File: src/rtl/reaction_ctrl.sv
// Reaction-time tester: random pre-stimulus delay, ms-resolution BCD measurement,
// early/timeout fault detection and a best-time register.
module reaction_ctrl #(
    parameter int          TICK_DIV     = 50000,
    parameter int          MIN_DELAY_MS = 2000,
    parameter int          RND_W        = 11,
    parameter int          TIMEOUT_MS   = 1000,
    parameter logic [15:0] SEED         = 16'hACE1
) (
    input  logic        clk,
    input  logic        reset,
    input  logic        clear,
    input  logic        start,
    input  logic        stop,
    output logic        led,
    output logic        busy,
    output logic        early,
    output logic        timeout,
    output logic        done_tick,
    output logic [15:0] result_bcd,
    output logic [15:0] best_bcd,
    output logic [2:0]  state
);

    typedef enum logic [2:0] {
        IDLE     = 3'd0,
        WAIT_RND = 3'd1,
        MEASURE  = 3'd2,
        SHOW     = 3'd3,
        FAULT    = 3'd4
    } state_t;

    function automatic logic [15:0] to_bcd(input int value);
        logic [15:0] res;
        int          rem;
        res = 16'h0000;
        rem = value;
        for (int i = 0; i < 4; i++) begin
            res[4*i +: 4] = 4'(rem % 10);
            rem = rem / 10;
        end
        return res;
    endfunction

    // Ripple a +1 through four decimal digits.
    function automatic logic [15:0] bcd_inc(input logic [15:0] value);
        logic [15:0] res;
        logic        carry;
        res   = value;
        carry = 1'b1;
        for (int i = 0; i < 4; i++) begin
            if (carry) begin
                if (value[4*i +: 4] == 4'd9) begin
                    res[4*i +: 4] = 4'd0;
                end else begin
                    res[4*i +: 4] = value[4*i +: 4] + 4'd1;
                    carry = 1'b0;
                end
            end
        end
        return res;
    endfunction

    localparam int          PW          = $clog2(TICK_DIV);
    localparam int          DW          = $clog2(MIN_DELAY_MS + (1 << RND_W) + 1);
    localparam logic [PW-1:0] PRESC_LAST = PW'(TICK_DIV - 1);
    localparam logic [15:0] TIMEOUT_BCD = to_bcd(TIMEOUT_MS);
    localparam logic [15:0] BEST_INIT   = 16'h9999;

    state_t        cur, nxt;
    logic [15:0]   lfsr, lfsr_n;
    logic [PW-1:0] presc, presc_n;
    logic [DW-1:0] ms_cnt, ms_cnt_n, ms_inc;
    logic [DW-1:0] delay, delay_n;
    logic          led_n, busy_n, early_n, timeout_n, done_tick_n;
    logic [15:0]   result_n, best_n, result_inc;
    logic          tick;

    assign state = cur;

    always_ff @(posedge clk or posedge reset) begin
        if (reset) begin
            cur        <= IDLE;
            lfsr       <= SEED;
            presc      <= '0;
            ms_cnt     <= '0;
            delay      <= '0;
            led        <= 1'b0;
            busy       <= 1'b0;
            early      <= 1'b0;
            timeout    <= 1'b0;
            done_tick  <= 1'b0;
            result_bcd <= 16'h0000;
            best_bcd   <= BEST_INIT;
        end else begin
            cur        <= nxt;
            lfsr       <= lfsr_n;
            presc      <= presc_n;
            ms_cnt     <= ms_cnt_n;
            delay      <= delay_n;
            led        <= led_n;
            busy       <= busy_n;
            early      <= early_n;
            timeout    <= timeout_n;
            done_tick  <= done_tick_n;
            result_bcd <= result_n;
            best_bcd   <= best_n;
        end
    end

    always_comb begin
        nxt         = cur;
        lfsr_n      = {lfsr[14:0], lfsr[15] ^ lfsr[13] ^ lfsr[12] ^ lfsr[10]};
        presc_n     = '0;
        ms_cnt_n    = ms_cnt;
        delay_n     = delay;
        led_n       = led;
        early_n     = early;
        timeout_n   = timeout;
        done_tick_n = 1'b0;
        result_n    = result_bcd;
        best_n      = best_bcd;
        tick        = (presc == PRESC_LAST);
        ms_inc      = ms_cnt + 1'b1;
        result_inc  = bcd_inc(result_bcd);

        if (clear) begin
            nxt       = IDLE;
            ms_cnt_n  = '0;
            led_n     = 1'b0;
            early_n   = 1'b0;
            timeout_n = 1'b0;
            result_n  = 16'h0000;
            best_n    = BEST_INIT;
        end else begin
            case (cur)
                IDLE, SHOW, FAULT: begin
                    if (start) begin
                        nxt       = WAIT_RND;
                        delay_n   = DW'(MIN_DELAY_MS) + DW'(lfsr[RND_W-1:0]);
                        ms_cnt_n  = '0;
                        early_n   = 1'b0;
                        timeout_n = 1'b0;
                        result_n  = 16'h0000;
                    end
                end
                WAIT_RND: begin
                    presc_n = tick ? '0 : presc + 1'b1;
                    // A press before the light always wins over the delay expiring.
                    if (stop) begin
                        nxt     = FAULT;
                        early_n = 1'b1;
                        led_n   = 1'b0;
                    end else if (tick) begin
                        ms_cnt_n = ms_inc;
                        if (ms_inc >= delay) begin
                            nxt      = MEASURE;
                            presc_n  = '0;
                            led_n    = 1'b1;
                            result_n = 16'h0000;
                        end
                    end
                end
                MEASURE: begin
                    presc_n = tick ? '0 : presc + 1'b1;
                    if (stop) begin
                        nxt         = SHOW;
                        led_n       = 1'b0;
                        done_tick_n = 1'b1;
                        if (result_bcd < best_bcd) begin
                            best_n = result_bcd;
                        end
                    end else if (tick) begin
                        if (result_inc == TIMEOUT_BCD) begin
                            nxt       = FAULT;
                            timeout_n = 1'b1;
                            led_n     = 1'b0;
                        end
                        result_n = result_inc;
                    end
                end
                default: begin
                    nxt   = IDLE;
                    led_n = 1'b0;
                end
            endcase
        end

        busy_n = (nxt == WAIT_RND) || (nxt == MEASURE);
    end

endmodule

File: config.mk
export PLATFORM = ihp-sg13g2
export DESIGN_NAME = reaction_ctrl
export DESIGN_NICKNAME = d
export VERILOG_FILES = /design/src/rtl/reaction_ctrl.sv
export SDC_FILE = /design/constraint.sdc
export NUM_CORES = 1
export LEC_CHECK = 0
export BUFFER_PORTS_ARGS = -buffer_cell sg13g2_buf_4
export CORE_MARGIN = 20
export CORE_UTILIZATION = 60
export CTS_CLUSTER_SIZE = 8
export DETAILED_ROUTE_END_ITERATION = 7
export PLACE_DENSITY = 0.87
export SYNTH_ARGS = -nofsm -noshare
export SYNTH_HDL_FRONTEND = slang
export SYNTH_SLANG_ARGS = --single-unit
File: constraint.sdc
create_clock -name clk -period 2.4 [get_ports clk]
set_clock_uncertainty 0.1 [all_clocks]
set_input_delay 0.24 -clock clk [delete_from_list [all_inputs] [get_ports clk]]
set_output_delay 0.24 -clock clk [all_outputs]
set_load 0.05 [all_outputs]
File: ihp-sg13g2_excerpts/config.mk
# From ihp-sg13g2/config.mk (excerpt)
# The design's config.mk overrides what is set with ?=.
export DONT_USE_CELLS += \
sg13g2_lgcp_1 \
sg13g2_sighold \
sg13g2_slgcp_1 \
sg13g2_dfrbp_2
export IO_PLACER_V ?= Metal2
export IO_PLACER_H ?= Metal3
export MIN_ROUTING_LAYER    ?= Metal2
export MAX_ROUTING_LAYER    ?= Metal5
File: ihp-sg13g2_excerpts/tech.lef
# From ihp-sg13g2/lef/sg13g2_tech.lef (excerpt)
LAYER Metal2
  TYPE ROUTING ;
  DIRECTION VERTICAL ;
  PITCH 0.48 ;
  WIDTH 0.20 ;
END Metal2
LAYER Metal3
  TYPE ROUTING ;
  DIRECTION HORIZONTAL ;
  PITCH 0.42 ;
  WIDTH 0.20 ;
END Metal3
LAYER Metal4
  TYPE ROUTING ;
  DIRECTION VERTICAL ;
  PITCH 0.48 ;
  WIDTH 0.20 ;
END Metal4
LAYER Metal5
  TYPE ROUTING ;
  DIRECTION HORIZONTAL ;
  PITCH 0.42 ;
  WIDTH 0.20 ;
END Metal5
# From ihp-sg13g2/lef/sg13g2_stdcell.lef (excerpt)
SITE CoreSite
  CLASS CORE ;
  SIZE 0.48 BY 3.78 ;
END CoreSite
File: ihp-sg13g2_excerpts/setRC.tcl
# From ihp-sg13g2/setRC.tcl (excerpt)
# kohm/um and pF/um, for estimates until the routed wires are extracted.
set_layer_rc -layer Metal2 -resistance 2.53519E-03 -capacitance 1.69121E-04
set_layer_rc -layer Metal3 -resistance 1.54329E-03 -capacitance 1.82832E-04
set_layer_rc -layer Metal4 -resistance 6.31424E-04 -capacitance 1.66454E-04
set_layer_rc -layer Metal5 -resistance 6.84051E-04 -capacitance 8.57431E-05
set_wire_rc -signal -resistance 2.07259E-03 -capacitance 1.73072E-04
set_wire_rc -clock -resistance 2.48603E-03 -capacitance 1.44812E-04
File: ihp-sg13g2_excerpts/cells.lib
/* Parts of the Liberty data used for synthesis and timing (excerpt, values as in the source). It
   holds, for a selection of cell families, the type with the most total area after synthesis of the
   first run. Some cells of the worst setup path after layout of the first run are included. Delay
   tables are given for some arcs of that path, cut to the rows and columns near its slews and
   loads. Where several tables fit an arc's edges, the slowest sets its delay; tables that set no
   delay on this path are left out. Everything else is left out. */
/* ihp-sg13g2/lib/sg13g2_stdcell_typ_1p20V_25C.lib */
library (sg13g2_stdcell_typ_1p20V_25C) {
  delay_model : table_lookup;
  capacitive_load_unit (1,pf);
  leakage_power_unit : "1pW";
  time_unit : "1ns";
  voltage_unit : "1V";
  input_threshold_pct_fall : 50;
  input_threshold_pct_rise : 50;
  nom_temperature : 25;
  nom_voltage : 1.2;
  output_threshold_pct_fall : 50;
  output_threshold_pct_rise : 50;
  slew_lower_threshold_pct_fall : 20;
  slew_lower_threshold_pct_rise : 20;
  slew_upper_threshold_pct_fall : 80;
  slew_upper_threshold_pct_rise : 80;
  operating_conditions (sg13g2_stdcell_typ_1p20V_25C) {
    process : 1;
    temperature : 25;
    voltage : 1.2;
  }
  lu_table_template (TIMING_DELAY_7x7ds1) {
    variable_1 : input_net_transition;
    variable_2 : total_output_net_capacitance;
  }
  cell (sg13g2_a21oi_1) {
    area : 9.072;
    pin (Y) {
      direction : "output";
      function : "!((A1*A2)+B1)";
      timing () {
        related_pin : "B1";
        timing_sense : negative_unate;
        timing_type : combinational;
        when : "(A1 * !A2)";
        cell_fall (TIMING_DELAY_7x7ds1) {
          index_1 ("0.0186, 0.0966");
          index_2 ("0.001, 0.0234");
          values ( \
            "0.0222611, 0.0743531", \
            "0.0440485, 0.120523" \
          );
        }
      }
    }
    pin (A1) {
      direction : "input";
      capacitance : 0.00301392;
    }
    pin (A2) {
      direction : "input";
      capacitance : 0.00304949;
    }
    pin (B1) {
      direction : "input";
      capacitance : 0.00287829;
    }
  }
  cell (sg13g2_buf_1) {
    area : 7.2576;
    pin (X) {
      direction : "output";
      function : "A";
      timing () {
        related_pin : "A";
        timing_sense : positive_unate;
        timing_type : combinational;
        cell_rise (TIMING_DELAY_7x7ds1) {
          index_1 ("0.3294, 0.6408, 1.263");
          index_2 ("0.039, 0.0648");
          values ( \
            "0.246186, 0.317797", \
            "0.292117, 0.363637", \
            "0.358203, 0.429152" \
          );
        }
      }
    }
    pin (A) {
      direction : "input";
      capacitance : 0.00226339;
    }
  }
  cell (sg13g2_dfrbpq_1) {
    area : 48.9888;
    cell_leakage_power : 510.516;
    pin (Q) {
      direction : "output";
      function : "IQ";
    }
    pin (CLK) {
      direction : "input";
      capacitance : 0.00276968;
    }
    pin (D) {
      direction : "input";
      capacitance : 0.00141962;
    }
    pin (RESET_B) {
      direction : "input";
      capacitance : 0.00508666;
    }
    ff (IQ,IQN) {
      clear : "RESET_B'";
      clocked_on : "CLK";
      next_state : "D";
    }
  }
  cell (sg13g2_nand4_1) {
    area : 10.8864;
    pin (Y) {
      direction : "output";
      function : "!(A*B*C*D)";
      timing () {
        related_pin : "A";
        timing_sense : negative_unate;
        timing_type : combinational;
        cell_fall (TIMING_DELAY_7x7ds1) {
          index_1 ("0.174, 0.3294");
          index_2 ("0.001, 0.0234");
          values ( \
            "0.101703, 0.302745", \
            "0.128065, 0.362824" \
          );
        }
      }
    }
    pin (A) {
      direction : "input";
      capacitance : 0.00287103;
    }
    pin (B) {
      direction : "input";
      capacitance : 0.00301034;
    }
    pin (C) {
      direction : "input";
      capacitance : 0.00302907;
    }
    pin (D) {
      direction : "input";
      capacitance : 0.00299934;
    }
  }
  cell (sg13g2_nor2_1) {
    area : 7.2576;
    cell_leakage_power : 82.9235;
    pin (Y) {
      direction : "output";
      function : "!(A+B)";
    }
    pin (A) {
      direction : "input";
      capacitance : 0.00304068;
    }
    pin (B) {
      direction : "input";
      capacitance : 0.00291906;
    }
  }
  cell (sg13g2_nor4_1) {
    area : 10.8864;
    pin (Y) {
      direction : "output";
      function : "!(A+B+C+D)";
      timing () {
        related_pin : "B";
        timing_sense : negative_unate;
        timing_type : combinational;
        cell_rise (TIMING_DELAY_7x7ds1) {
          index_1 ("0.0186, 0.0966");
          index_2 ("0.001, 0.0234");
          values ( \
            "0.110973, 0.377816", \
            "0.136035, 0.404107" \
          );
        }
      }
    }
    pin (A) {
      direction : "input";
      capacitance : 0.00298675;
    }
    pin (B) {
      direction : "input";
      capacitance : 0.003003;
    }
    pin (C) {
      direction : "input";
      capacitance : 0.00297233;
    }
    pin (D) {
      direction : "input";
      capacitance : 0.00283259;
    }
  }
  cell (sg13g2_o21ai_1) {
    area : 9.072;
    cell_leakage_power : 126.64;
    pin (Y) {
      direction : "output";
      function : "!((A1+A2)*B1)";
      timing () {
        related_pin : "A1";
        timing_sense : negative_unate;
        timing_type : combinational;
        cell_rise (TIMING_DELAY_7x7ds1) {
          index_1 ("0.0186, 0.0966");
          index_2 ("0.001, 0.0234, 0.039");
          values ( \
            "0.0668415, 0.223627, 0.330984", \
            "0.0953483, 0.256032, 0.363672" \
          );
        }
      }
    }
    pin (A1) {
      direction : "input";
      capacitance : 0.00337155;
    }
    pin (A2) {
      direction : "input";
      capacitance : 0.0033406;
    }
    pin (B1) {
      direction : "input";
      capacitance : 0.00320963;
    }
  }
  cell (sg13g2_or2_1) {
    area : 9.072;
    pin (X) {
      direction : "output";
      function : "(A+B)";
      timing () {
        related_pin : "B";
        timing_sense : positive_unate;
        timing_type : combinational;
        cell_fall (TIMING_DELAY_7x7ds1) {
          index_1 ("0.0186, 0.0966");
          index_2 ("0.001, 0.0234");
          values ( \
            "0.0860163, 0.150795", \
            "0.117977, 0.183621" \
          );
        }
      }
    }
    pin (A) {
      direction : "input";
      capacitance : 0.00246875;
    }
    pin (B) {
      direction : "input";
      capacitance : 0.00229712;
    }
  }
}
# [The excerpt's cells in the synthesized netlist of the first run]
[synth_cells_by_type] cell="dfrbpq_1" n=96 total_area_um2=4702.9
[synth_cells_by_type] cell="o21ai_1" n=71 total_area_um2=644.1
[synth_cells_by_type] cell="nor2_1" n=72 total_area_um2=522.5
[synth_cells_by_type] cell="a21oi_1" n=29 total_area_um2=263.1
[synth_cells_by_type] cell="nand4_1" n=18 total_area_um2=196.0
[synth_cells_by_type] cell="buf_1" n=26 total_area_um2=188.7
[synth_cells_by_type] cell="or2_1" n=12 total_area_um2=108.9
[synth_cells_by_type] cell="nor4_1" n=6 total_area_um2=65.3
[synth_cells_by_type] cell="types not in the excerpt (24)" n=326 total_area_um2=3543.1
[synth_cells_by_type] cell="all cells" n=656 total_area_um2=10234.7

# [Worst setup path after layout of the first run, arc by arc]
# With extracted wires. A load is pins plus wire; the timer also models wire resistance, so a delay can differ from the table's value at that load.
[layout_path_start] kind="reg-to-reg" launch_clock_arrival_ns=0.3318
[layout_arcs] cell="dfrbpq_1" pins="CLK -> Q" edges="rise -> fall" wire_delay_in_ns=0.0000 input_transition_ns=0.0336 fanout=4 load_cap_pF=0.0176 arc_delay_ns=0.2020 t_out_ns=0.5337
[layout_arcs] cell="or2_1" pins="B -> X" edges="fall -> fall" wire_delay_in_ns=0.0002 input_transition_ns=0.0617 fanout=1 load_cap_pF=0.0038 arc_delay_ns=0.1118 t_out_ns=0.6458
[layout_arcs] cell="nor4_1" pins="B -> Y" edges="fall -> rise" wire_delay_in_ns=0.0000 input_transition_ns=0.0304 fanout=2 load_cap_pF=0.0094 arc_delay_ns=0.2151 t_out_ns=0.8609
[layout_arcs] cell="nand4_1" pins="A -> Y" edges="rise -> fall" wire_delay_in_ns=0.0001 input_transition_ns=0.2113 fanout=1 load_cap_pF=0.0056 arc_delay_ns=0.1505 t_out_ns=1.0114
[layout_arcs] cell="buf_2" pins="A -> X" edges="fall -> fall" wire_delay_in_ns=0.0000 input_transition_ns=0.1225 fanout=5 load_cap_pF=0.0248 arc_delay_ns=0.1378 t_out_ns=1.1493
[layout_arcs] cell="buf_1" pins="A -> X" edges="fall -> fall" wire_delay_in_ns=0.0007 input_transition_ns=0.0521 fanout=2 load_cap_pF=0.0085 arc_delay_ns=0.0853 t_out_ns=1.2353
[layout_arcs] cell="o21ai_1" pins="A1 -> Y" edges="fall -> rise" wire_delay_in_ns=0.0001 input_transition_ns=0.0358 fanout=1 load_cap_pF=0.0057 arc_delay_ns=0.1060 t_out_ns=1.3414
[layout_arcs] cell="a21oi_1" pins="B1 -> Y" edges="rise -> fall" wire_delay_in_ns=0.0001 input_transition_ns=0.0960 fanout=4 load_cap_pF=0.0204 arc_delay_ns=0.1098 t_out_ns=1.4512
[layout_arcs] cell="nor4_1" pins="D -> Y" edges="fall -> rise" wire_delay_in_ns=0.0001 input_transition_ns=0.1439 fanout=4 load_cap_pF=0.0187 arc_delay_ns=0.3248 t_out_ns=1.7761
[layout_arcs] cell="buf_1" pins="A -> X" edges="rise -> rise" wire_delay_in_ns=0.0003 input_transition_ns=0.3619 fanout=8 load_cap_pF=0.0391 arc_delay_ns=0.2508 t_out_ns=2.0272
[layout_arcs] cell="nand3_1" pins="B -> Y" edges="rise -> fall" wire_delay_in_ns=0.0001 input_transition_ns=0.1655 fanout=1 load_cap_pF=0.0038 arc_delay_ns=0.1139 t_out_ns=2.1412
[layout_arcs] cell="o21ai_1" pins="A2 -> Y" edges="fall -> rise" wire_delay_in_ns=0.0000 input_transition_ns=0.0720 fanout=1 load_cap_pF=0.0072 arc_delay_ns=0.1233 t_out_ns=2.2646
[layout_path_end] t_arrival_ns=2.2646 required_ns=2.4894 slack_ns=0.2247

==> results.sh, run 1 <==
export IMPL_synth_xor_area_share_pct=4.54
export IMPL_postRouteAntennaNets=0
export IMPL_drt_iter0_markers=332
export IMPL_start_kind="register"
export IMPL_synth_warnings=1
export IMPL_setup_worst_path_class="register to register"
export IMPL_worst_pin_slew_ns=0.391
export IMPL_drv_cap=0
export IMPL_required_ns=2.49
export IMPL_run_status="complete, but fails checks"
export IMPL_dpl_cell_area_sq_mm=0.0106
export IMPL_drt_total_wl_mm=17.3
export IMPL_antenna_found_initial=0
export IMPL_vias_per_cell=6.52
export IMPL_dr_total_vias=4750
export IMPL_arrival_ns=2.26
export IMPL_cts_path_max_buffers=2
export IMPL_cts_max_level=4
export IMPL_layout_common_cells="96 x dfrbpq_1, 72 x nor2_1, 71 x o21ai_1"
export IMPL_grt_ovfl_total=0
export IMPL_critPathCaptureType="register"
export IMPL_gp_congestion=0.498
export IMPL_grt_first_pass_wirelength_mm=28.1
export IMPL_max_freq_ghz=0.460
export IMPL_fin_crit_ns=2.18
export IMPL_ys_ff_latch=96
export IMPL_syn_area_per_cell_sq_um=15.6
export IMPL_fin_area_sq_mm=0.0111
export IMPL_cts_sinks=96
export IMPL_cp_max_fo=8
export IMPL_synthesis_area_sq_mm=0.0102
export IMPL_grt_total_usage_pct=8.20
export IMPL_ios=45
export IMPL_slew_headroom_pct=84.4
export IMPL_initial_core_util_pct=63.1
export IMPL_cts_tree="done"
export IMPL_layout_drive_gt1_share_pct=9.34
export IMPL_cts_resized=0
export IMPL_synth_cell_types=32
export IMPL_syn2layout_area_growth_pct=8.56
export IMPL_ir_worst_vdd_mv=4.47
export IMPL_slew_viol_final=0
export IMPL_coreArea_sq_mm=0.0162
export IMPL_drc=0
export IMPL_place_hpwl_mm=13.3
export IMPL_power_mw=3.25
export IMPL_p_leak_nw=386
export IMPL_ys_seq_area_share_pct=46.0
export IMPL_nWellTaps=0
export IMPL_fp_dieW_um=171
export IMPL_synth_compound_area_share_pct=12.3
export IMPL_hold_viol=0
export IMPL_power_density_mw_per_mm2=292
export IMPL_port_buffer_count=44
export IMPL_grt_max_degree=17
export IMPL_final_common_cell="dfrbpq_1"
export IMPL_cts_buffers=17
export IMPL_fin_crit_sh_pct=90.6
export IMPL_utilization_pct=68.5
export IMPL_fp_dieH_um=171
export IMPL_syn_nets=661
export IMPL_drtPass1Iterations=4
export IMPL_drv_fanout=1
export IMPL_syn_inst=656
export IMPL_clk_pin_slew_ns=0.03
export IMPL_rsz0062_at_grt="no"
export IMPL_synth_comb_area_leader="simple AND/OR/NAND/NOR gates"
export IMPL_hold_slack_ns=0.0779
export IMPL_fp_row_count=33
export IMPL_synth_mux_area_share_pct=4.08
export IMPL_clk_latency_ns=0.33
export IMPL_cts_root_buf="buf_4"
export IMPL_n_antenna_cell=0
export IMPL_violations="max-fanout violations"
export IMPL_fin_nets=735
export IMPL_hp_class="input port to register"
export IMPL_grt_pass1_vias=4548
export IMPL_wl_per_cell_um=23.8
export IMPL_tns_ns=0
export IMPL_setup_viol=0
export IMPL_die_area_sq_mm=0.0291
export IMPL_synthSimpleGateAreaFrac_pct=24.6
-- where the power goes --
part	switching, mW	internal [mW]	total [mW]
clock network	0.373	0.502	0.876
registers	0.0228	2.18	2.21
logic	0.102	0.0606	0.163
-- layer usage --
| metal | up-vias | routed length (um) | global-route usage, % |
|---|---|---|---|
| Metal4 | 2 | 678 | 0.0158 |
| Metal2 | 2141 | 9560 | 22.0 |
| Metal3 | 160 | 7070 | 11.9 |
| Metal5 | - | 6 | 0 |
| Metal1 | 2447 | - | - |
-- worst max-delay path, stage by stage, from the launching register on --
cell and delay, ns:
dfrbpq_1 0.20, or2_1 0.11, nor4_1 0.22, nand4_1 0.15, buf_2 0.14, buf_1 0.09
o21ai_1 0.11, a21oi_1 0.11, nor4_1 0.32, buf_1 0.25, nand3_1 0.11, o21ai_1 0.12
-- cell families (layout without fill, tap and decap cells) --
kind of cell,after synthesis,in the layout
simple gates,282,282
compound gates,128,128
flops,96,96
buf+inv,95,167
xor+xnor,32,32
mux,23,23
-- timing repair --
item                                   in CTS  in global routing
hold buffers                                2                  0
setup endpoints to repair                   0                 10
setup buffers                               0                  5
endpoints found under the hold margin       2                  0
-- cell usage after synthesis --
library cell  count  area (sq um)
nand3b_1          6          76.2
nor4_1            6          65.3
nand3_1          35           318
xor2_1           18           261
nand2b_2          1          14.5
mux2_1           23           417
nand4_1          18           196
and2_1            8          72.6
nor2b_1          26           236
or2_1            12           109
buf_4             9           131
nand2_1          46           334
a22oi_1          10           108
nor3_1           14           127
and3_1            5          63.5
a221oi_1          9           131
dfrbpq_1         96          4700
o21ai_1          71           644
inv_1            41           223
nor2_1           72           523
nand2b_1         20           181
a21oi_1          29           263
and4_1            7           102
xnor2_1          14           203
nor4_2            2          43.5
a21o_1            9           114
buf_2            11          99.8
or4_1             2          29.0
buf_1            26           189
or3_1             2          25.4
buf_8             6           142
buf_16            2          90.7
-- final timing paths --
path	start	to	cells past startpoint	slack (ns)
setup / recovery	presc[13]$_DFF_PP0_	result_bcd[10]$_DFFE_PP0P_	11	0.22
hold / removal	start	delay[10]$_DFFE_PP0P_	3	0.08
setup reg to reg	presc[13]$_DFF_PP0_	result_bcd[10]$_DFFE_PP0P_	11	0.22
hold reg to reg	lfsr[1]$_DFF_PP0_	lfsr[2]$_DFF_PP0_	0	0.11
max in group asynchronous	reset	best_bcd[6]$_DFFE_PP0P_	5	1.37
min in group asynchronous	reset	ms_cnt[7]$_DFFE_PP0P_	2	0.16
-- flip-flops by register name, summed over array words and instances (netlist names), 3 cells and up --
signal      cells
result_bcd     16
best_bcd       16
presc          16
ms_cnt         12
lfsr           16
state           3
delay          12
-- through the flow --
| stage | setup slack, ns | std cells |
|---|---|---|
| floorplan | 0.197 | 656 |
| finish | 0.225 | 728 |
| CTS | 0.0990 | 723 |
| global route | 0.0615 | 728 |
| global placement | 0.228 | 704 |
| detailed placement | 0.137 | 704 |
-- cell type report --
| cell class | instances | area, sq um |
|---|---|---|
| fillers | 739 | 5110 |
| flip-flops and latches | 96 | 4700 |
| multi-input cells | 465 | 4660 |
| repair buffers | 109 | 1140 |
| clock buffers | 17 | 392 |
| inverters | 41 | 223 |
Power figures use the tool's default switching activity.
==> run 2: changes to the inputs <==
--- a/config.mk
+++ b/config.mk
@@ -6,11 +6,12 @@
 export NUM_CORES = 1
 export LEC_CHECK = 0
 export BUFFER_PORTS_ARGS = -buffer_cell sg13g2_buf_4
-export CORE_MARGIN = 20
+export CORE_MARGIN = 22
 export CORE_UTILIZATION = 60
 export CTS_CLUSTER_SIZE = 8
 export DETAILED_ROUTE_END_ITERATION = 7
 export PLACE_DENSITY = 0.87
+export REMOVE_ABC_BUFFERS = 1
 export SYNTH_ARGS = -nofsm -noshare
 export SYNTH_HDL_FRONTEND = slang
 export SYNTH_SLANG_ARGS = --single-unit
==> run 2 against run 1 <==
The run still ends with max-fanout violations unresolved. Fmax decreased by 1.6%. Via count grew 0.19%. Clock-buffer cell count did not move. Combinational power about the same. First-iteration DRC count decreased by 14%. Setup slack lost 0.036 ns. Sequential cell count stayed put. Cell count shrank 0.14%. Sequential power about the same.
==> results.sh, run 2 (synthesized netlist as in run 1, its figures left out) <==
export IMPL_run_status="complete, but fails checks"
export IMPL_violations="max-fanout violations"
export IMPL_rr_worst_depth=10
export IMPL_die_area_sq_mm=0.0305
export IMPL_regToRegSetupSlack_ns=0.19
export IMPL_antenna_found_initial=0
export IMPL_cp_max_fo=6
export IMPL_drt_iter0_markers=286
export IMPL_syn2layout_area_growth_pct=8.47
export IMPL_drt_total_wl_mm=17.4
export IMPL_drc=0
export IMPL_cts_buffers=17
export IMPL_n_antenna_cell=0
export IMPL_regToRegEndpoint="result_bcd[6]$_DFFE_PP0P_"
export IMPL_clk_latency_ns=0.33
export IMPL_start_kind="register"
export IMPL_setup_viol=0
export IMPL_fin_crit_sh_pct=92.1
export IMPL_nWellTaps=0
export IMPL_cts_sinks=96
export IMPL_grt_pass1_vias=4771
export IMPL_worst_slack_ns=0.189
export IMPL_whs_path_depth=0
export IMPL_wl_per_cell_um=24.0
export IMPL_arrival_ns=2.31
export IMPL_required_ns=2.50
export IMPL_cts_root_buf="buf_4"
export IMPL_critPathCaptureType="register"
export IMPL_cts_path_max_buffers=2
export IMPL_max_freq_ghz=0.452
export IMPL_metal4_length_um=841
export IMPL_min_to="lfsr[4]$_DFF_PP0_"
export IMPL_fin_nets=734
export IMPL_grt_total_usage_pct=7.79
export IMPL_setup_worst_path_class="register to register"
export IMPL_coreArea_sq_mm=0.0167
export IMPL_grt_first_pass_wirelength_mm=28.9
export IMPL_place_ws_ns=0.234
export IMPL_cts_tree="done"
export IMPL_port_buffer_count=44
export IMPL_clk_pin_slew_ns=0.03
export IMPL_cts_resized=0
export IMPL_hp_class="register to register"
export IMPL_wl_metal2_mm=9.07
export IMPL_grt_ovfl_total=0
export IMPL_drv_fanout=1
export IMPL_fin_area_sq_mm=0.0111
export IMPL_dr_wl_metal3_mm=7.51
export IMPL_grt_max_degree=17
export IMPL_fin_crit_ns=2.21
export IMPL_hold_viol=0
export IMPL_dpl_cell_area_sq_mm=0.0107
export IMPL_layout_drive_gt1_share_pct=9.22
export IMPL_power_density_mw_per_mm2=291
export IMPL_top_layer="Metal5"
export IMPL_p_leak_nw=420
export IMPL_vias_per_cell=6.55
export IMPL_slew_headroom_pct=85.3
export IMPL_cts_max_level=4
export IMPL_ir_worst_vdd_mv=2.97
export IMPL_final_common_cell="dfrbpq_1"
export IMPL_fp_dieH_um=175
export IMPL_min_from="lfsr[3]$_DFF_PP0_"
export IMPL_fp_row_count=34
export IMPL_drv_cap=0
export IMPL_hold_slack_ns=0.107
export IMPL_place_hpwl_mm=13.5
export IMPL_slew_viol_final=0
export IMPL_dr_total_vias=4759
export IMPL_initial_core_util_pct=61.2
export IMPL_r2r_start="presc[13]$_DFF_PP0_"
export IMPL_worst_pin_slew_ns=0.369
export IMPL_rsz0062_at_grt="no"
export IMPL_postRouteAntennaNets=0
export IMPL_fp_dieW_um=175
export IMPL_gp_congestion=0.509
export IMPL_layout_common_cells="96 x dfrbpq_1, 72 x nor2_1, 71 x o21ai_1"
export IMPL_ios=45
export IMPL_drtPass1Iterations=4
[run 2: worst max-delay path by stage]
stage	to	start	slack [ns]
finish	result_bcd[6]$_DFFE_PP0P_	presc[13]$_DFF_PP0_	0.19
global placement	busy$_DFF_PP0_	result_bcd[3]$_DFFE_PP0P_	0.33
global route	result_bcd[6]$_DFFE_PP0P_	presc[13]$_DFF_PP0_	0.04
CTS	result_bcd[6]$_DFFE_PP0P_	presc[13]$_DFF_PP0_	0.21
floorplan	best_bcd[10]$_DFFE_PP0P_	result_bcd[13]$_DFFE_PP0P_	-0.34
detailed placement	busy$_DFF_PP0_	result_bcd[3]$_DFFE_PP0P_	0.23
[run 2: what timing repair did]
item / in CTS / in global routing
endpoints found under the setup margin: 0 / 1
hold buffers: 2 / 0
hold endpoints to repair: 3 / 0
setup buffers: 0 / 1
[run 2: cell type report]
| cell class | instances | area, sq um |
|---|---|---|
| inverter | 41 | 223 |
| fill | 799 | 5620 |
| multi-input combinational | 465 | 4660 |
| timing repair buffer | 108 | 1130 |
| sequential | 96 | 4700 |
| clock buffer | 17 | 392 |
[run 2: critical path: stages, from the launching register on]
cell,delay [ns]
dfrbpq_1,0.20
or2_1,0.11
nor4_1,0.28
nand4_1,0.34
o21ai_1,0.16
a21oi_1,0.16
nor4_1,0.15
buf_1,0.18
buf_1,0.18
nand3_1,0.12
o21ai_1,0.10
[run 2: where the power goes]
| group | total, mW | internal [mW] | switching, mW |
|---|---|---|---|
| Combinational | 0.162 | 0.0597 | 0.102 |
| Sequential | 2.21 | 2.18 | 0.0234 |
| Clock | 0.866 | 0.502 | 0.364 |
| Total | 3.24 | 2.75 | 0.489 |
[run 2: metal layers]
| metal | up-vias | GRT usage, % |
|---|---|---|
| Metal2 | 2165 | 20.2 |
| Metal1 | 2443 | - |
| Metal3 | 147 | 11.7 |
| Metal5 | - | 0 |
| Metal4 | 4 | 0.297 |
[run 2: stage by stage]
stage	cells	power, mW	util (%)	setup TNS (ns)
global route	727	3.33	66.4	0
global placement	707	2.38	63.8	0
floorplan	602	2.33	-	-5.27
CTS	726	3.26	66.4	0
finish	727	3.24	66.4	0
detailed placement	707	2.39	63.8	0
==> run 3: changes to the inputs <==
--- a/config.mk
+++ b/config.mk
@@ -6,12 +6,12 @@
 export NUM_CORES = 1
 export LEC_CHECK = 0
 export BUFFER_PORTS_ARGS = -buffer_cell sg13g2_buf_4
+export CORE_ASPECT_RATIO = 0.9
 export CORE_MARGIN = 22
 export CORE_UTILIZATION = 60
 export CTS_CLUSTER_SIZE = 8
 export DETAILED_ROUTE_END_ITERATION = 7
 export PLACE_DENSITY = 0.87
-export REMOVE_ABC_BUFFERS = 1
 export SYNTH_ARGS = -nofsm -noshare
 export SYNTH_HDL_FRONTEND = slang
 export SYNTH_SLANG_ARGS = --single-unit
==> run 3 against run 2 <==
Total power is 0.72% higher. Global-route usage increased by 0.39 points. Non-clock buffer count fell by 6. Clock power is 2.9% higher. The run still ends with max-fanout violations unresolved. Critical endpoint is now busy$_DFF_PP0_. Sequential share of layout area is 0.15 points higher. Worst hold slack worse by 0.031 ns. Critical path type unchanged. Critical path depth shrank 1. Via count increased by 2.4%. First-iteration DRC count up 38%. Largest cell class unchanged.
==> results.sh, run 3 (synthesized netlist as in run 1, its figures left out) <==
export IMPL_initial_core_util_pct=61.6
export IMPL_worst_pin_slew_ns=0.412
export IMPL_power_frac_clock_pct=27.3
export IMPL_cts_max_level=4
export IMPL_power_frac_seq_pct=67.7
export IMPL_drc=0
export IMPL_required_ns=2.51
export IMPL_antenna_found_initial=0
export IMPL_fin_nets=728
export IMPL_power_density_mw_per_mm2=295
export IMPL_min_to="timeout$_DFFE_PP0P_"
export IMPL_grt_pass1_vias=4824
export IMPL_drv_fanout=1
export IMPL_setup_worst_path_class="register to register"
export IMPL_grt_first_pass_wirelength_mm=30.1
export IMPL_fp_row_count=32
export IMPL_port_buffer_count=44
export IMPL_worst_slack_ns=0.190
export IMPL_cts_path_max_buffers=2
export IMPL_hp_class="input port to register"
export IMPL_run_status="complete, but fails checks"
export IMPL_place_ws_ns=0.225
export IMPL_fp_dieH_um=168
export IMPL_layout_drive_gt1_share_pct=9.02
export IMPL_cts_root_buf="buf_4"
export IMPL_p_leak_nw=409
export IMPL_dr_total_vias=4871
export IMPL_final_common_cell="dfrbpq_1"
export IMPL_n_fill_cell=809
export IMPL_setup_viol=0
export IMPL_utilization_pct=66.6
export IMPL_wl_per_cell_um=25.1
export IMPL_syn2layout_area_growth_pct=8.10
export IMPL_n_antenna_cell=0
export IMPL_cts_buffers=17
export IMPL_place_hpwl_mm=13.8
export IMPL_r2r_start="result_bcd[2]$_DFFE_PP0P_"
export IMPL_tns_ns=0
export IMPL_max_freq_ghz=0.453
export IMPL_ios=45
export IMPL_swShare_pct=15.8
export IMPL_whs_path_depth=4
export IMPL_drt_iter0_markers=395
export IMPL_grt_ovfl_total=0
export IMPL_postRouteAntennaNets=0
export IMPL_slew_viol_final=0
export IMPL_nWellTaps=0
export IMPL_gp_congestion=0.496
export IMPL_fin_crit_ns=2.21
export IMPL_pwr_share_comb_pct=4.9
export IMPL_cts_tree="done"
export IMPL_regToRegEndpoint="busy$_DFF_PP0_"
export IMPL_violations="max-fanout violations"
export IMPL_rsz0062_at_grt="no"
export IMPL_fin_crit_sh_pct=92.1
export IMPL_slew_headroom_pct=83.6
export IMPL_worstSetupStartpoint="result_bcd[2]$_DFFE_PP0P_"
export IMPL_hold_viol=0
export IMPL_drt_total_wl_mm=18.1
export IMPL_clk_pin_slew_ns=0.04
export IMPL_cp_max_fo=7
export IMPL_layout_common_cells="96 x dfrbpq_1, 72 x nor2_1, 71 x o21ai_1"
export IMPL_vias_per_cell=6.76
export IMPL_clk_latency_ns=0.34
export IMPL_rr_worst_depth=9
export IMPL_p_int_mw=2.74
export IMPL_grt_max_degree=17
export IMPL_critPathCaptureType="register"
export IMPL_cts_sinks=96
export IMPL_drtPass1Iterations=6
export IMPL_start_kind="register"
export IMPL_min_from="start"
export IMPL_regToRegSetupSlack_ns=0.19
export IMPL_arrival_ns=2.32
export IMPL_drv_cap=0
export IMPL_die_area_sq_mm=0.0305
export IMPL_fp_dieW_um=182
export IMPL_power_switching_uw=515
export IMPL_ir_worst_vdd_mv=4.39
export IMPL_coreArea_sq_mm=0.0166
export IMPL_grt_total_usage_pct=8.18
[run 3: cell types whose count changed in the layout (fill, tap and decap cells not counted)]
cell	before	now
buf_1	59	56
buf_2	3	0
nor4_1	6	5
nor4_2	2	3
[run 3: final cells by class]
| class | count | area [sq um] | area share (%) |
|---|---|---|---|
| Sequential cell | 96 | 4700 | 42.5 |
| Inverter | 41 | 223 | 2.02 |
| Clock buffer | 17 | 392 | 3.54 |
| Multi-Input combinational cell | 465 | 4670 | 42.2 |
| Timing Repair Buffer | 102 | 1080 | 9.74 |
[run 3: timing repair]
action | 4_1_cts | 5_1_grt
setup buffers | 0 | 0
resized for setup | 0 | 1
endpoints found under the setup margin | 0 | 1
hold endpoints to repair | 5 | 0
hold buffers | 2 | 0
[run 3: stage by stage]
step           total power [mW]  hold slack (ns)  cell area, sq um  instances
6_report                   3.26           0.0753             11100        721
5_1_grt                    3.34           0.0477             11100        721
4_1_cts                    3.27           0.0600             11100        721
3_5_place_dp               2.39           0.0967             10600        702
3_3_place_gp               2.38           0.0946             10600        702
2_1_floorplan              2.35           0.0928             10200        656
[run 3: worst max-delay path, stage by stage, from the launching register on]
cell      delay [ns]
dfrbpq_1        0.23
nand2b_2        0.16
nor4_2          0.27
and4_1          0.33
mux2_1          0.16
nand4_1         0.19
or2_1           0.17
a221oi_1        0.26
xor2_1          0.17
nor2_1          0.05
[run 3: how the worst max path moves through the flow]
stage,to,cells after the start
floorplan,best_bcd[0]$_DFFE_PP1P_,1
global placement,busy$_DFF_PP0_,9
detailed placement,busy$_DFF_PP0_,9
CTS,busy$_DFF_PP0_,9
global route,busy$_DFF_PP0_,9
finish,busy$_DFF_PP0_,9
[run 3: per-layer routing]
layer,routed length (um),up-vias,track usage (%)
Metal5,6,-,0
Metal4,970,4,0.163
Metal3,7650,240,12.3
Metal2,9460,2194,21.4
Metal1,-,2433,-
[run 3: power groups by stage]
stage | Combinational, mW | Clock, mW | Sequential [mW]
2_1_floorplan | 0.118 | 0 | 2.24
4_1_cts | 0.159 | 0.908 | 2.21
3_3_place_gp | 0.151 | 0 | 2.23
6_report | 0.160 | 0.891 | 2.21
3_5_place_dp | 0.157 | 0 | 2.23
5_1_grt | 0.176 | 0.958 | 2.21
